The PDK used here is IHP SG13G2 with a modified .lib file: the timing, capacitance and power values were changed, while the .lef, .gds and wire RC files are unchanged. All results below are for the modified .lib, and differ from what the original PDK gives.

===== src/rtl/dram_rr_arbiter.sv =====
// Round-robin sequencer that shares one single-port RAM among NCORES cores.
// Same-address reads are merged into one RAM access; ext_hold lends the RAM to another master.
module dram_rr_arbiter #(
    parameter int NCORES = 4,
    parameter int AW     = 8,
    parameter int DW     = 8,
    parameter int RD_LAT = 2
) (
    input  logic                 clk,
    input  logic                 rst,
    input  logic [NCORES-1:0]    req,
    input  logic [NCORES-1:0]    we,
    input  logic [NCORES*AW-1:0] addr,
    input  logic [NCORES*DW-1:0] wdata,
    input  logic                 ext_hold,
    input  logic [DW-1:0]        ram_q,
    output logic [NCORES-1:0]    ack,
    output logic [NCORES*DW-1:0] rdata,
    output logic [AW-1:0]        ram_addr,
    output logic [DW-1:0]        ram_din,
    output logic                 ram_wren,
    output logic                 busy
);
    // state | meaning
    // IDLE  | sample requests; RAM address/data hold their last value
    // ISSUE | RAM address/data/wren presented for exactly one cycle
    // WAIT  | read latency down-count; ram_q captured at terminal count
    // DONE  | ack pulse to the grant mask; priority pointer advances

    localparam int PW = (NCORES > 1) ? $clog2(NCORES) : 1;
    localparam int CW = $clog2(RD_LAT + 1);

    typedef enum logic [1:0] {IDLE, ISSUE, WAIT, DONE} state_t;

    state_t            state;
    state_t            state_nxt;
    logic [PW-1:0]     ptr;
    logic [PW-1:0]     winner;
    logic [PW-1:0]     win_idx;
    logic [PW-1:0]     scan_idx;
    logic [NCORES-1:0] grant;
    logic [NCORES-1:0] win_mask;
    logic [CW-1:0]     cnt;
    logic              win_found;
    logic              win_we;
    logic [AW-1:0]     win_addr;
    logic [DW-1:0]     win_wdata;
    logic              start;
    logic              cnt_tc;

    // First requester at or after ptr, wrapping modulo NCORES.
    always_comb begin
        win_found = 1'b0;
        win_idx   = '0;
        scan_idx  = '0;
        for (int i = 0; i < NCORES; i++) begin
            scan_idx = PW'((int'(ptr) + i) % NCORES);
            if (!win_found && req[scan_idx]) begin
                win_found = 1'b1;
                win_idx   = scan_idx;
            end
        end
    end

    always_comb begin
        win_we    = 1'b0;
        win_addr  = '0;
        win_wdata = '0;
        for (int k = 0; k < NCORES; k++) begin
            if (win_idx == PW'(k)) begin
                win_we    = we[k];
                win_addr  = addr[k*AW +: AW];
                win_wdata = wdata[k*DW +: DW];
            end
        end
    end

    // A read winner pulls in every other pending read of the same address.
    always_comb begin
        win_mask = '0;
        for (int k = 0; k < NCORES; k++) begin
            if (win_idx == PW'(k)) begin
                win_mask[k] = 1'b1;
            end else if (!win_we && req[k] && !we[k] && (addr[k*AW +: AW] == win_addr)) begin
                win_mask[k] = 1'b1;
            end
        end
    end

    assign start  = (state == IDLE) && win_found && !ext_hold;
    assign cnt_tc = (cnt == CW'(1));
    assign busy   = (state != IDLE);

    always_ff @(posedge clk) begin
        if (rst) begin
            state <= IDLE;
        end else begin
            state <= state_nxt;
        end
    end

    always_comb begin
        state_nxt = state;
        case (state)
            IDLE:    if (start) state_nxt = ISSUE;
            ISSUE:   state_nxt = ram_wren ? DONE : WAIT;
            WAIT:    if (cnt_tc) state_nxt = DONE;
            DONE:    state_nxt = IDLE;
            default: state_nxt = IDLE;
        endcase
    end

    always_ff @(posedge clk) begin
        if (rst) begin
            ptr      <= '0;
            winner   <= '0;
            grant    <= '0;
            cnt      <= '0;
            ack      <= '0;
            rdata    <= '0;
            ram_addr <= '0;
            ram_din  <= '0;
            ram_wren <= 1'b0;
        end else begin
            ack <= '0;
            case (state)
                IDLE: begin
                    if (start) begin
                        ram_addr <= win_addr;
                        ram_din  <= win_wdata;
                        ram_wren <= win_we;
                        winner   <= win_idx;
                        grant    <= win_mask;
                    end
                end
                ISSUE: begin
                    ram_wren <= 1'b0;
                    cnt      <= CW'(RD_LAT);
                    if (ram_wren) begin
                        ack <= grant;
                    end
                end
                WAIT: begin
                    if (cnt_tc) begin
                        for (int k = 0; k < NCORES; k++) begin
                            if (grant[k]) begin
                                rdata[k*DW +: DW] <= ram_q;
                            end
                        end
                        ack <= grant;
                    end else begin
                        cnt <= cnt - 1'b1;
                    end
                end
                DONE: begin
                    ptr <= (winner == PW'(NCORES - 1)) ? '0 : winner + 1'b1;
                end
                default: ;
            endcase
        end
    end

endmodule


===== config.mk =====
export PLATFORM = ihp-sg13g2
export DESIGN_NAME = dram_rr_arbiter
export DESIGN_NICKNAME = d
export VERILOG_FILES = /design/src/rtl/dram_rr_arbiter.sv
export SDC_FILE = /design/constraint.sdc
export NUM_CORES = 1
export LEC_CHECK = 0
export ABC_AREA = 1
export BUFFER_PORTS_ARGS = -buffer_cell sg13g2_buf_2
export CAP_MARGIN = 30
export CORE_MARGIN = 30
export CORE_UTILIZATION = 49
export DETAILED_ROUTE_END_ITERATION = 6
export GPL_TIMING_DRIVEN = 0
export LIB_FILES = /design/modified/sg13g2_stdcell_typ_1p20V_25C.lib
export PLACE_DENSITY = 0.79
export SETUP_SLACK_MARGIN = 0.3
export SLEW_MARGIN = 20
export SYNTH_ARGS = -nofsm -noshare
export SYNTH_HDL_FRONTEND = slang
export SYNTH_SLANG_ARGS = --single-unit
export TNS_END_PERCENT = 1

===== constraint.sdc =====
create_clock -name clk -period 1.3 [get_ports clk]
set_input_delay 0.13 -clock clk [delete_from_list [all_inputs] [get_ports clk]]
set_output_delay 0.13 -clock clk [all_outputs]
set_load 0.02 [all_outputs]

===== ihp-sg13g2_excerpts/config.mk =====
# Some lines of ihp-sg13g2/config.mk
# The design's config.mk overrides what is set with ?=.
export DONT_USE_CELLS += \
sg13g2_lgcp_1 \
sg13g2_sighold \
sg13g2_slgcp_1 \
sg13g2_dfrbp_2
export MIN_ROUTING_LAYER    ?= Metal2
export MAX_ROUTING_LAYER    ?= Metal5

===== ihp-sg13g2_excerpts/tech.lef =====
# Some lines of ihp-sg13g2/lef/sg13g2_tech.lef
LAYER Metal2
  TYPE ROUTING ;
  DIRECTION VERTICAL ;
  PITCH 0.48 ;
  WIDTH 0.20 ;
END Metal2
LAYER Metal3
  TYPE ROUTING ;
  DIRECTION HORIZONTAL ;
  PITCH 0.42 ;
  WIDTH 0.20 ;
END Metal3
LAYER Metal4
  TYPE ROUTING ;
  DIRECTION VERTICAL ;
  PITCH 0.48 ;
  WIDTH 0.20 ;
END Metal4
LAYER Metal5
  TYPE ROUTING ;
  DIRECTION HORIZONTAL ;
  PITCH 0.42 ;
  WIDTH 0.20 ;
END Metal5
# Some lines of ihp-sg13g2/lef/sg13g2_stdcell.lef
SITE CoreSite
  CLASS CORE ;
  SIZE 0.48 BY 3.78 ;
END CoreSite

===== ihp-sg13g2_excerpts/setRC.tcl =====
# Some lines of ihp-sg13g2/setRC.tcl
# Resistance in kohm and capacitance in pF, per um of wire. Final timing uses extracted values instead.
set_layer_rc -layer Metal2 -resistance 2.53519E-03 -capacitance 1.69121E-04
set_layer_rc -layer Metal3 -resistance 1.54329E-03 -capacitance 1.82832E-04
set_layer_rc -layer Metal4 -resistance 6.31424E-04 -capacitance 1.66454E-04
set_layer_rc -layer Metal5 -resistance 6.84051E-04 -capacitance 8.57431E-05
set_wire_rc -signal -resistance 2.07259E-03 -capacitance 1.73072E-04
set_wire_rc -clock -resistance 2.48603E-03 -capacitance 1.44812E-04

===== ihp-sg13g2_excerpts/modified/cells.lib =====
/* Modified .lib (not the original IHP SG13G2 values) */
/* An excerpt, not the whole library; the values are the modified ones that the flow read. It holds,
   for a selection of cell families, the type with the most instances after synthesis. It also
   covers part of the worst setup path after layout. Delay tables are given for some arcs of that
   path, cut to the rows and columns near its slews and loads. Where several tables fit an arc's
   edges, the slowest sets its delay; tables that set no delay on this path are left out. The other
   tables are samples, cut to their first index points. Everything else is left out. */
/* /design/modified/sg13g2_stdcell_typ_1p20V_25C.lib (modified) */
library (sg13g2_stdcell_typ_1p20V_25C) {
  delay_model : table_lookup;
  capacitive_load_unit (1,pf);
  leakage_power_unit : "1pW";
  time_unit : "1ns";
  voltage_unit : "1V";
  input_threshold_pct_fall : 50;
  input_threshold_pct_rise : 50;
  nom_voltage : 1.2;
  output_threshold_pct_fall : 50;
  output_threshold_pct_rise : 50;
  slew_lower_threshold_pct_fall : 20;
  slew_lower_threshold_pct_rise : 20;
  slew_upper_threshold_pct_fall : 80;
  slew_upper_threshold_pct_rise : 80;
  power_lut_template (POWER_7x7ds1) {
    variable_1 : input_transition_time;
    variable_2 : total_output_net_capacitance;
  }
  lu_table_template (TIMING_DELAY_7x7ds1) {
    variable_1 : input_net_transition;
    variable_2 : total_output_net_capacitance;
  }
  power_lut_template (passive_POWER_7x1ds1) {
    variable_1 : input_transition_time;
  }
  cell (sg13g2_a21oi_1) {
    area : 9.072;
    cell_leakage_power : 131.649;
    pin (Y) {
      direction : "output";
      function : "!((A1*A2)+B1)";
      max_capacitance : 0.3;
      timing () {
        related_pin : "A1";
        timing_sense : negative_unate;
        timing_type : combinational;
        cell_rise (TIMING_DELAY_7x7ds1) {
          index_1 ("0.0186, 0.0966");
          index_2 ("0.001, 0.0234, 0.039");
          values ( \
            "0.0436265, 0.166194, 0.249924", \
            "0.0675625, 0.196381, 0.280506" \
          );
        }
      }
    }
    pin (A1) {
      direction : "input";
      capacitance : 0.00289336;
    }
    pin (A2) {
      direction : "input";
      capacitance : 0.00292751;
    }
    pin (B1) {
      direction : "input";
      capacitance : 0.00276316;
    }
  }
  cell (sg13g2_and2_1) {
    area : 9.072;
    cell_leakage_power : 121.097;
    pin (X) {
      direction : "output";
      function : "(A*B)";
      max_capacitance : 0.3;
      timing () {
        related_pin : "A";
        timing_sense : positive_unate;
        timing_type : combinational;
        cell_rise (TIMING_DELAY_7x7ds1) {
          index_1 ("0.0186, 0.0966");
          index_2 ("0.001, 0.0234");
          values ( \
            "0.0649715, 0.13238", \
            "0.0965175, 0.16488" \
          );
        }
      }
    }
    pin (A) {
      direction : "input";
      capacitance : 0.00272054;
    }
    pin (B) {
      direction : "input";
      capacitance : 0.00271365;
    }
  }
  cell (sg13g2_buf_1) {
    area : 7.2576;
    cell_leakage_power : 104.801;
    pin (X) {
      direction : "output";
      function : "A";
      max_capacitance : 0.3;
    }
    pin (A) {
      direction : "input";
      capacitance : 0.00228602;
    }
  }
  cell (sg13g2_buf_8) {
    area : 23.5872;
    pin (X) {
      direction : "output";
      function : "A";
      max_capacitance : 2.4;
      timing () {
        related_pin : "A";
        timing_sense : positive_unate;
        timing_type : combinational;
        cell_rise (TIMING_DELAY_7x7ds1) {
          index_1 ("0.0966, 0.174");
          index_2 ("0.001, 0.1872, 0.312");
          values ( \
            "0.0824371, 0.147572, 0.186043", \
            "0.104083, 0.170945, 0.209334" \
          );
        }
      }
    }
    pin (A) {
      direction : "input";
      capacitance : 0.00865144;
    }
  }
  cell (sg13g2_dfrbpq_1) {
    area : 48.9888;
    cell_leakage_power : 510.516;
    pin (Q) {
      direction : "output";
      function : "IQ";
      max_capacitance : 0.3;
    }
    pin (CLK) {
      direction : "input";
      capacitance : 0.00227114;
      internal_power () {
        rise_power (passive_POWER_7x1ds1) {
          index_1 ("0.0186, 0.0966");
          values ( \
            "0.0128143, 0.0123662" \
          );
        }
      }
    }
    pin (D) {
      direction : "input";
      capacitance : 0.00116409;
    }
    pin (RESET_B) {
      direction : "input";
      capacitance : 0.00417106;
    }
    ff (IQ,IQN) {
      clear : "RESET_B'";
      clocked_on : "CLK";
      next_state : "D";
    }
  }
  cell (sg13g2_dfrbpq_2) {
    area : 50.8032;
    pin (Q) {
      direction : "output";
      function : "IQ";
      max_capacitance : 0.6;
      timing () {
        related_pin : "CLK";
        timing_sense : non_unate;
        timing_type : rising_edge;
        cell_fall (TIMING_DELAY_7x7ds1) {
          index_1 ("0.0186, 0.0966");
          index_2 ("0.001, 0.0468, 0.078");
          values ( \
            "0.133437, 0.183335, 0.211382", \
            "0.163498, 0.213339, 0.241417" \
          );
        }
      }
    }
    pin (CLK) {
      direction : "input";
      capacitance : 0.00227883;
    }
    pin (D) {
      direction : "input";
      capacitance : 0.00116709;
    }
    pin (RESET_B) {
      direction : "input";
      capacitance : 0.00420719;
    }
    ff (IQ,IQN) {
      clear : "RESET_B'";
      clocked_on : "CLK";
      next_state : "D";
    }
  }
  cell (sg13g2_inv_1) {
    area : 5.4432;
    cell_leakage_power : 95.1348;
    pin (Y) {
      direction : "output";
      function : "!(A)";
      max_capacitance : 0.3;
      timing () {
        related_pin : "A";
        timing_sense : negative_unate;
        timing_type : combinational;
        cell_rise (TIMING_DELAY_7x7ds1) {
          index_1 ("0.0186, 0.0966");
          index_2 ("0.001, 0.0234");
          values ( \
            "0.0164518, 0.0679175", \
            "0.0318667, 0.101903" \
          );
        }
      }
      internal_power () {
        related_pin : "A";
        rise_power (POWER_7x7ds1) {
          index_1 ("0.0186, 0.0966, 0.174");
          index_2 ("0.001, 0.0234");
          values ( \
            "0.00189796, 0.00244066", \
            "0.0018974, 0.00213856", \
            "0.00212675, 0.00206894" \
          );
        }
      }
    }
    pin (A) {
      direction : "input";
      capacitance : 0.00338359;
    }
  }
  cell (sg13g2_nand2_1) {
    area : 7.2576;
    cell_leakage_power : 60.9342;
    pin (Y) {
      direction : "output";
      function : "!(A*B)";
      max_capacitance : 0.3;
    }
    pin (A) {
      direction : "input";
      capacitance : 0.00259734;
    }
    pin (B) {
      direction : "input";
      capacitance : 0.00268031;
    }
  }
  cell (sg13g2_nand2_2) {
    area : 10.8864;
    pin (Y) {
      direction : "output";
      function : "!(A*B)";
      max_capacitance : 0.6;
      timing () {
        related_pin : "B";
        timing_sense : negative_unate;
        timing_type : combinational;
        cell_fall (TIMING_DELAY_7x7ds1) {
          index_1 ("0.0186, 0.0966");
          index_2 ("0.001, 0.0468, 0.078");
          values ( \
            "0.0469557, 0.186459, 0.279548", \
            "0.0802977, 0.238214, 0.332305" \
          );
        }
      }
    }
    pin (A) {
      direction : "input";
      capacitance : 0.00503246;
    }
    pin (B) {
      direction : "input";
      capacitance : 0.00514182;
    }
  }
  cell (sg13g2_nor2_1) {
    area : 7.2576;
    cell_leakage_power : 76.2896;
    pin (Y) {
      direction : "output";
      function : "!(A+B)";
      max_capacitance : 0.3;
      internal_power () {
        related_pin : "B";
        rise_power (POWER_7x7ds1) {
          index_1 ("0.0186, 0.0966, 0.174");
          index_2 ("0.001, 0.0234");
          values ( \
            "0.0021685, 0.0025741", \
            "0.00208752, 0.0023282", \
            "0.00223711, 0.00230673" \
          );
        }
      }
    }
    pin (A) {
      direction : "input";
      capacitance : 0.00246295;
    }
    pin (B) {
      direction : "input";
      capacitance : 0.00236444;
    }
  }
  cell (sg13g2_nor2_2) {
    area : 10.8864;
    pin (Y) {
      direction : "output";
      function : "!(A+B)";
      max_capacitance : 0.3;
      timing () {
        related_pin : "B";
        timing_sense : negative_unate;
        timing_type : combinational;
        cell_fall (TIMING_DELAY_7x7ds1) {
          index_1 ("0.0186, 0.0966");
          index_2 ("0.001, 0.0234");
          values ( \
            "0.0158057, 0.0380883", \
            "0.0309066, 0.0696398" \
          );
        }
      }
    }
    pin (A) {
      direction : "input";
      capacitance : 0.00470069;
    }
    pin (B) {
      direction : "input";
      capacitance : 0.0045395;
    }
  }
  cell (sg13g2_nor3_1) {
    area : 9.072;
    pin (Y) {
      direction : "output";
      function : "!(A+B+C)";
      max_capacitance : 0.3;
      timing () {
        related_pin : "B";
        timing_sense : negative_unate;
        timing_type : combinational;
        cell_fall (TIMING_DELAY_7x7ds1) {
          index_1 ("0.0186, 0.0966");
          index_2 ("0.001, 0.0234");
          values ( \
            "0.0218882, 0.0614486", \
            "0.0444242, 0.098732" \
          );
        }
      }
    }
    pin (A) {
      direction : "input";
      capacitance : 0.00243889;
    }
    pin (B) {
      direction : "input";
      capacitance : 0.00244803;
    }
    pin (C) {
      direction : "input";
      capacitance : 0.002348;
    }
  }
  cell (sg13g2_nor3_2) {
    area : 16.3296;
    pin (Y) {
      direction : "output";
      function : "!(A+B+C)";
      max_capacitance : 0.6;
      timing () {
        related_pin : "A";
        timing_sense : negative_unate;
        timing_type : combinational;
        cell_rise (TIMING_DELAY_7x7ds1) {
          index_1 ("0.0186, 0.0966, 0.174");
          index_2 ("0.001, 0.0468");
          values ( \
            "0.0558563, 0.21961", \
            "0.0759123, 0.241497", \
            "0.08782, 0.258886" \
          );
        }
      }
    }
    pin (A) {
      direction : "input";
      capacitance : 0.00466535;
    }
    pin (B) {
      direction : "input";
      capacitance : 0.00465896;
    }
    pin (C) {
      direction : "input";
      capacitance : 0.0045132;
    }
  }
  cell (sg13g2_o21ai_1) {
    area : 9.072;
    cell_leakage_power : 94.98;
    pin (Y) {
      direction : "output";
      function : "!((A1+A2)*B1)";
      max_capacitance : 0.3;
      timing () {
        related_pin : "B1";
        timing_sense : negative_unate;
        timing_type : combinational;
        when : "(!A1 * A2)";
        cell_fall (TIMING_DELAY_7x7ds1) {
          index_1 ("0.0186, 0.0966, 0.174, 0.3294");
          index_2 ("0.001, 0.0234");
          values ( \
            "0.0259526, 0.106608", \
            "0.0436209, 0.140169", \
            "0.053003, 0.168859", \
            "0.0650067, 0.2131" \
          );
        }
      }
    }
    pin (A1) {
      direction : "input";
      capacitance : 0.00397843;
    }
    pin (A2) {
      direction : "input";
      capacitance : 0.00394191;
    }
    pin (B1) {
      direction : "input";
      capacitance : 0.00378736;
    }
  }
  cell (sg13g2_tiehi) {
    area : 7.2576;
    cell_leakage_power : 41.8076;
    pin (L_HI) {
      direction : "output";
      function : "1";
    }
  }
  cell (sg13g2_xnor2_1) {
    area : 14.5152;
    cell_leakage_power : 259.04;
    pin (Y) {
      direction : "output";
      function : "!(A^B)";
      max_capacitance : 0.3;
      timing () {
        related_pin : "A";
        timing_sense : non_unate;
        timing_type : combinational;
        cell_rise (TIMING_DELAY_7x7ds1) {
          index_1 ("0.0186, 0.0966, 0.174");
          index_2 ("0.001, 0.0234, 0.039");
          values ( \
            "0.0582038, 0.199464, 0.295691", \
            "0.0876734, 0.233884, 0.330501", \
            "0.105981, 0.263613, 0.361064" \
          );
        }
      }
    }
    pin (A) {
      direction : "input";
      capacitance : 0.00483474;
    }
    pin (B) {
      direction : "input";
      capacitance : 0.00437595;
    }
  }
}

# results with the modified .lib
Word-level counts from Yosys, hierarchy flattened
Index checks and enable logic that the tools add are counted.
- logic and storage cells: 124
- input port bits: 83
- output and inout bits: 54
- register bits after elaboration: 65
- magnitude comparators: 4
- eq/ne operators: 15
- multiplexer cells: 48
- reductions and logical operators: 39
- $add $sub $neg: 5
- operators with widths (cell ; number):
    8-bit 2-to-1 mux ; 8
    8-bit == test ; 4
    1-bit 2-to-1 mux ; 22
    1-bit logical AND ; 17
    2-bit 2-to-1 mux ; 8
    2-bit by 3-bit < comparator with 1-bit output, second input constant ; 4
    3-bit AND reduction ; 4
    2-bit == test, second input constant ; 5
    1-bit logical NOT ; 9
    1-bit binary-select mux with 2-bit select ; 4
    4-bit 2-to-1 mux ; 2
    2-bit one-hot mux with 4 select lines ; 1
    4-bit one-hot mux with 2 select lines ; 1
    2-bit AND reduction ; 4
    2-bit by 1-bit == test with 1-bit output, second input constant ; 3
    2-bit != test, second input constant ; 3
    2-bit nonzero test ; 3
    2-bit by 1-bit adder with 2-bit output, second input constant ; 2
    2-bit adder, second input constant ; 2
    2-bit logical NOT ; 2
    2-bit one-hot mux with 2 select lines ; 1
    1-bit one-hot mux with 2 select lines ; 1
    2-bit by 1-bit subtractor with 2-bit output, second input constant ; 1

Longest topological paths before layout
- word-level depth: 23
- depth in mapped cells: 24
- mapped depth without buffers: 22

Worst setup path after synthesis
OpenSTA, ideal clock, no wires.
- path kind: register to register
- start: reg ptr[0]
- end: reg grant[1]
- setup time: 92 ps
- data required time: 1208 ps
- path buffers: 3
- arrival time: 1248 ps
- clock period less this slack: 1340 ps
- stages on the path, launching flop included: 23
- path slack: -40 ps
- cell sequence: dfrbpq_1 -> buf_8 -> nor2_2 -> nor2_1 -> nor2_2 -> nor3_1 -> nor2_2 -> inv_1 -> nor2b_2 -> buf_8 -> nor2_1 -> buf_4 -> inv_2 -> nor2_1 -> nor2_2 -> inv_1 -> nor3_2 -> xnor2_1 -> nor2_1 -> nand2_1 -> nor2_1 -> nor2b_1 -> nor2b_2
- word-level cells in the longest chain between the ends: 23
- elaborated cells on any way between the ends: 47
- those cells by class: add/sub (3); eq/ne (4); mux (26); reduce/logical (14)
- ends and longest elaborated chain (item ; line ; RTL):
    start, declared ; 37 ; logic [PW-1:0] ptr;
    start signal, assigned ; 156 ; ptr <= (winner == PW'(NCORES - 1)) ? '0 : winner + 1'b1;
    parallel branches: the longest is 23 deep, another holds 2-bit by 1-bit adder with 2-bit output ; - ;
    end signal, assigned ; 133 ; grant <= win_mask;
    end, declared ; 41 ; logic [NCORES-1:0] grant;
Several ways; the timed one is not identified. The select of a mux whose other input is x is not followed.
A chain may end at the register's enable or synchronous reset.

Worst setup path in the final report
Ends and elaborated chain as after synthesis.

The excerpt's cells in the synthesized netlist
- instances and area (cell type ; number ; total area (µm²)):
    nor2_1 ; 223 ; 1618.4
    inv_1 ; 102 ; 555.2
    nor3_1 ; 77 ; 698.5
    dfrbpq_1 ; 65 ; 3184.3
    a21oi_1 ; 40 ; 362.9
    nor2_2 ; 18 ; 196.0
    buf_1 ; 16 ; 116.1
    nor3_2 ; 13 ; 212.3
    nand2_1 ; 7 ; 50.8
    xnor2_1 ; 5 ; 72.6
    buf_8 ; 4 ; 94.3
    o21ai_1 ; 2 ; 18.1
    nand2_2 ; 1 ; 10.9
    and2_1 ; 1 ; 9.1
    tiehi ; 1 ; 7.3
    types not in the excerpt (9) ; 58 ; 614.4
    all cells ; 633 ; 7821.2

Cell delays on the worst setup path of the routed design
With extracted wires. A load is pins plus wire; the timer also models wire resistance, so a delay can differ from the table's value at that load.
- path kind: register to register
- clock arrival at the launching flip-flop: 0.2829 ns
- arcs (cell type ; arc ; edge in and out ; wire delay to the input (ns) ; input slew (ns) ; fanout ; output load (pF) ; arc delay (ns) ; output arrival (ns)):
    dfrbpq_2 ; CLK to Q ; rise to fall ; 0.0000 ; 0.0273 ; 2 ; 0.0224 ; 0.1601 ; 0.4430
    buf_8 ; A to X ; fall to fall ; 0.0001 ; 0.0375 ; 2 ; 0.0214 ; 0.0697 ; 0.5127
    buf_16 ; A to X ; fall to fall ; 0.0003 ; 0.0210 ; 8 ; 0.0418 ; 0.0628 ; 0.5758
    nor2_2 ; B to Y ; fall to rise ; 0.0008 ; 0.0207 ; 2 ; 0.0111 ; 0.0500 ; 0.6266
    nor2_2 ; B to Y ; rise to fall ; 0.0001 ; 0.0494 ; 2 ; 0.0094 ; 0.0326 ; 0.6592
    nor2_2 ; A to Y ; fall to rise ; 0.0001 ; 0.0244 ; 4 ; 0.0238 ; 0.0877 ; 0.7470
    buf_1 ; A to X ; rise to rise ; 0.0002 ; 0.0897 ; 1 ; 0.0052 ; 0.0813 ; 0.8286
    nor3_2 ; C to Y ; rise to fall ; 0.0000 ; 0.0290 ; 1 ; 0.0108 ; 0.0294 ; 0.8580
    nor3_2 ; A to Y ; fall to rise ; 0.0002 ; 0.0264 ; 3 ; 0.0256 ; 0.1456 ; 1.0038
    buf_8 ; A to X ; rise to rise ; 0.0006 ; 0.1508 ; 2 ; 0.0258 ; 0.1064 ; 1.1107
    buf_16 ; A to X ; rise to rise ; 0.0002 ; 0.0281 ; 7 ; 0.0360 ; 0.0593 ; 1.1702
    buf_1 ; A to X ; rise to rise ; 0.0006 ; 0.0202 ; 2 ; 0.0084 ; 0.0633 ; 1.2342
    nor3_1 ; B to Y ; rise to fall ; 0.0001 ; 0.0376 ; 1 ; 0.0076 ; 0.0401 ; 1.2744
    nor3_2 ; B to Y ; fall to rise ; 0.0001 ; 0.0303 ; 3 ; 0.0160 ; 0.1084 ; 1.3828
    o21ai_1 ; B1 to Y ; rise to fall ; 0.0003 ; 0.1051 ; 3 ; 0.0146 ; 0.1045 ; 1.4876
    buf_1 ; A to X ; fall to fall ; 0.0000 ; 0.0898 ; 2 ; 0.0069 ; 0.0859 ; 1.5736
    nor2_1 ; B to Y ; fall to rise ; 0.0000 ; 0.0286 ; 1 ; 0.0056 ; 0.0526 ; 1.6262
    nor2_1 ; A to Y ; rise to fall ; 0.0000 ; 0.0508 ; 1 ; 0.0078 ; 0.0434 ; 1.6696
    nor2_2 ; B to Y ; fall to rise ; 0.0001 ; 0.0314 ; 1 ; 0.0085 ; 0.0463 ; 1.7160
    nand2_2 ; B to Y ; rise to fall ; 0.0001 ; 0.0423 ; 1 ; 0.0107 ; 0.0876 ; 1.8037
    nor2_2 ; A to Y ; fall to rise ; 0.0002 ; 0.0733 ; 1 ; 0.0062 ; 0.0579 ; 1.8618
    nor2b_1 ; A to Y ; rise to fall ; 0.0001 ; 0.0379 ; 1 ; 0.0061 ; 0.0322 ; 1.8941
    nor2b_2 ; A to Y ; fall to rise ; 0.0001 ; 0.0255 ; 1 ; 0.0017 ; 0.0277 ; 1.9219
- arrival time: 1.9219 ns
- data required time: 1.4904 ns
- path slack: -0.4314 ns

# results with the modified .lib
==> flow_summary_export.csv <==
group,metric,value,unit
drt,route.final.wire_length,23100,um
sta,worst_slew_pin_slew,167,ps
logic_synthesis,synth.cell_area,7820,um2
logic_synthesis,ys_seq_elements,65,
logic_synthesis,top_post_synthesis_cells_by_count,"sg13g2_nor2_1, sg13g2_inv_1, sg13g2_nor3_1, sg13g2_dfrbpq_1, sg13g2_a21oi_1",
clock_tree,clock_path_buffers,2,
hold_path,timing.hold.worst.class,"primary input to flop",
sta,timing.clock.skew,9.85,ps
global_route,grt_max_degree,17,
sta,unrepaired_setup_endpoints_after_global_routing,"yes",
drt,drt_pre_antenna_iters,4,
layout,syn_to_final_growth,40.3,%
setup_path,worstPathArrival,1920,ps
floorplanning,boundaryPins,137,
floorplanning,initial_utilization,49.9,%
place,gp_congestion,0.616,
setup_path,crit_required,1490,ps
global_route,overflow,0,
drt,avgViaCountPerCell,5.45,
floorplanning,die_height,186,um
global_route,antenna_found_initial,0,
setup_path,r2r.worst_path.cells,22,
layout,layout.nets,988,
status,failed_checks,"fanout limit, setup timing",
power_and_ir_drop,power,6.65,mW
layout,layout.core_utilization,70.0,%
setup_path,cp-start-kind,"flop",
setup_path,maximum_net_fanout_on_the_critical_path,8,
drt,ant_nets,0,
layout,insertedDiodeCount,0,
sta,timing.final.setup_violations,21,
logic_synthesis,synth.lib_cells_used.distinct,24,
global_route,grt_pass1_vias,4995,
place,io_buffers,135,
sta,postLayoutSetupSlackWorst,-431,ps
place,post_placement_worst_setup_slack,-659,ps
logic_synthesis,ys_top_cells_by_area,"sg13g2_dfrbpq_1, sg13g2_nor2_1, sg13g2_nor3_1",
setup_path,critPathCaptureType,"flop",
power_and_ir_drop,leakage_power,299,nW
clock_tree,cts_root_buffer,"sg13g2_buf_4",
logic_synthesis,ys_seq_area_share,40.7,%
logic_synthesis,syn_area_per_cell,12.4,um2
drt,initialDrtViolationCount,368,
clock_tree,clkLatencyLatePin,290,ps
setup_path,r2r-start,"ptr[0]",
clock_tree,level_count_of_the_clock_h_tree,4,
clock_tree,clk_pin_slew,30,ps
clock_tree,cts_inserted_buffers,17,
drt,vias,5002,
layout,drive_above_1_share,30.4,%
drt,post-route-drc-count,0,
sta,post-route-min-period,1730,ps
sta,post-route-period-util,133,%
sta,relSlewSlack,93.3,%
place,placedCellCount,856,
global_route,grt.total_usage,8.69,%
power_and_ir_drop,power.density,606,nW/um2
logic_synthesis,synth_warnings,1,
hold_path,min_delay_path_depth,3,
clock_tree,tritoncts_clock_tree,"done",
logic_synthesis,synth_top_flop_cell,"sg13g2_dfrbpq_1",
sta,finalHoldViolCount,0,
drt,post_drt_wl_per_cell,25.1,um
logic_synthesis,synthMostInstantiatedCell,"sg13g2_nor2_1",
floorplanning,tapcell.inserted,0,
floorplanning,dieWidth,186,um
sta,timing_limited_maximum_frequency,578,MHz
global_route,grt_pass1_wl,33600,um
layout,filler_cell_count,806,
sta,fanout_violations,1,
logic_synthesis,synthDominantAreaCellType,"sg13g2_dfrbpq_1",
place,detailedPlacementHpwl,18000,um
clock_tree,cts.sinks,65,
floorplanning,total_die_area,34700,um2
floorplanning,std_cell_rows,33,
flow_run,count_of_max_cap_constraint_violations,0,
status,status,"complete, but fails checks",
layout,instances_no_fill,918,
logic_synthesis,synth_top_area_share,40.7,%
power_and_ir_drop,power.ir.vdd_worst,0.00804,V
hold_path,worst_hold_startpoint,"ram_q[2]",
setup_path,crit_type,"flop to flop",
setup_path,crit_path_start,"ptr[0]",
floorplanning,design.core.area,15700,um2
logic_synthesis,synthesized_instance_count,633,
sta,slew_viol_final,0,
[metrics by stage]
step                      hold WS (ps)  setup TNS [ps]  area, um2
after detailed placement           230          -10140       9740
final                             30.7           -4790      11000
after floorplan                    209           -5.53       8340
after CTS                         1.98           -3700      10700
after global routing              4.67           -6890      11000
after global placement             228           -1910       9570
[sequential cells by signal (all words and copies together), names as in the netlist]
name      cells
cnt           2
winner        2
ram_din       8
ack           4
state         2
ptr           2
grant         4
rdata        32
ram_addr      8
ram_wren      1
[power breakdown]
part / total (mW) / internal [mW] / switching [mW]
logic: 1.84 / 0.745 / 1.09
clock network: 1.39 / 0.799 / 0.588
registers: 3.43 / 3.37 / 0.0553
total: 6.65 / 4.91 / 1.74
[cell families after synthesis]
kind of cell,after synthesis,synth area share [%]
other,1,0.0928
and+or+nand+nor,371,40.0
buffers and inverters,131,10.9
xor gates and xnor gates,5,0.928
DFF,65,40.7
AOI/OAI and AO/OA,60,7.37
[metal layers]
layer	track usage (%)	routed length, um
Metal5	0	21
Metal4	0.645	1280
Metal3	13.8	9990
Metal2	21.1	11800
[layout make-up]
cell class / instances / area [um2] / share of cell area [%]
Clock buffer: 32 / 501 / 4.56
Inverter: 109 / 646 / 5.88
Timing Repair Buffer: 189 / 1920 / 17.5
Tie cell: 65 / 472 / 4.30
Sequential cell: 65 / 3190 / 29.0
Multi-Input combinational cell: 436 / 3990 / 36.4
Buffer: 22 / 261 / 2.38
[path summary, 6_finish.rpt]
path / end / slack (ps)
min reg2reg: rdata[27] / 240
max: grant[1] / -430
min: rdata[18] / 30
max reg2reg: grant[1] / -430
[worst max-delay path, cell delays in order, from the launching register on]
cell             delay (ps)
sg13g2_dfrbpq_2         160
sg13g2_buf_8             70
sg13g2_buf_16            60
sg13g2_nor2_2            50
sg13g2_nor2_2            30
sg13g2_nor2_2            90
sg13g2_buf_1             80
sg13g2_nor3_2            30
sg13g2_nor3_2           150
sg13g2_buf_8            110
sg13g2_buf_16            60
sg13g2_buf_1             60
sg13g2_nor3_1            40
sg13g2_nor3_2           110
sg13g2_o21ai_1          100
sg13g2_buf_1             90
sg13g2_nor2_1            50
sg13g2_nor2_1            40
sg13g2_nor2_2            50
sg13g2_nand2_2           90
sg13g2_nor2_2            60
sg13g2_nor2b_1           30
sg13g2_nor2b_2           30
[repair_timing]
item | in CTS | in global routing
pin swaps | 20 | 20
setup buffers | 16 | 7
hold buffers | 4 | 3
gates resized for setup | 59 | 34
hold endpoints to repair | 9 | 6
setup endpoints to repair | 51 | 55
[cells in the final DEF (no fill, tap or decap), types with 4 or more instances in the layout]
master,n
sg13g2_a21oi_1,33
sg13g2_nor2b_1,9
sg13g2_buf_1,57
sg13g2_nand2_1,4
sg13g2_dfrbpq_1,64
sg13g2_tiehi,65
sg13g2_nor2_2,43
sg13g2_nor3_1,69
sg13g2_xnor2_1,5
sg13g2_a21oi_2,7
sg13g2_dlygate4sd3_1,7
sg13g2_inv_4,5
sg13g2_nor4_1,17
sg13g2_inv_2,14
sg13g2_nand2_2,4
sg13g2_buf_4,4
sg13g2_a22oi_1,18
sg13g2_inv_1,90
sg13g2_buf_8,30
sg13g2_nor3_2,21
sg13g2_buf_2,143
sg13g2_nor2_1,198
Power figures use the tool's default switching activity.
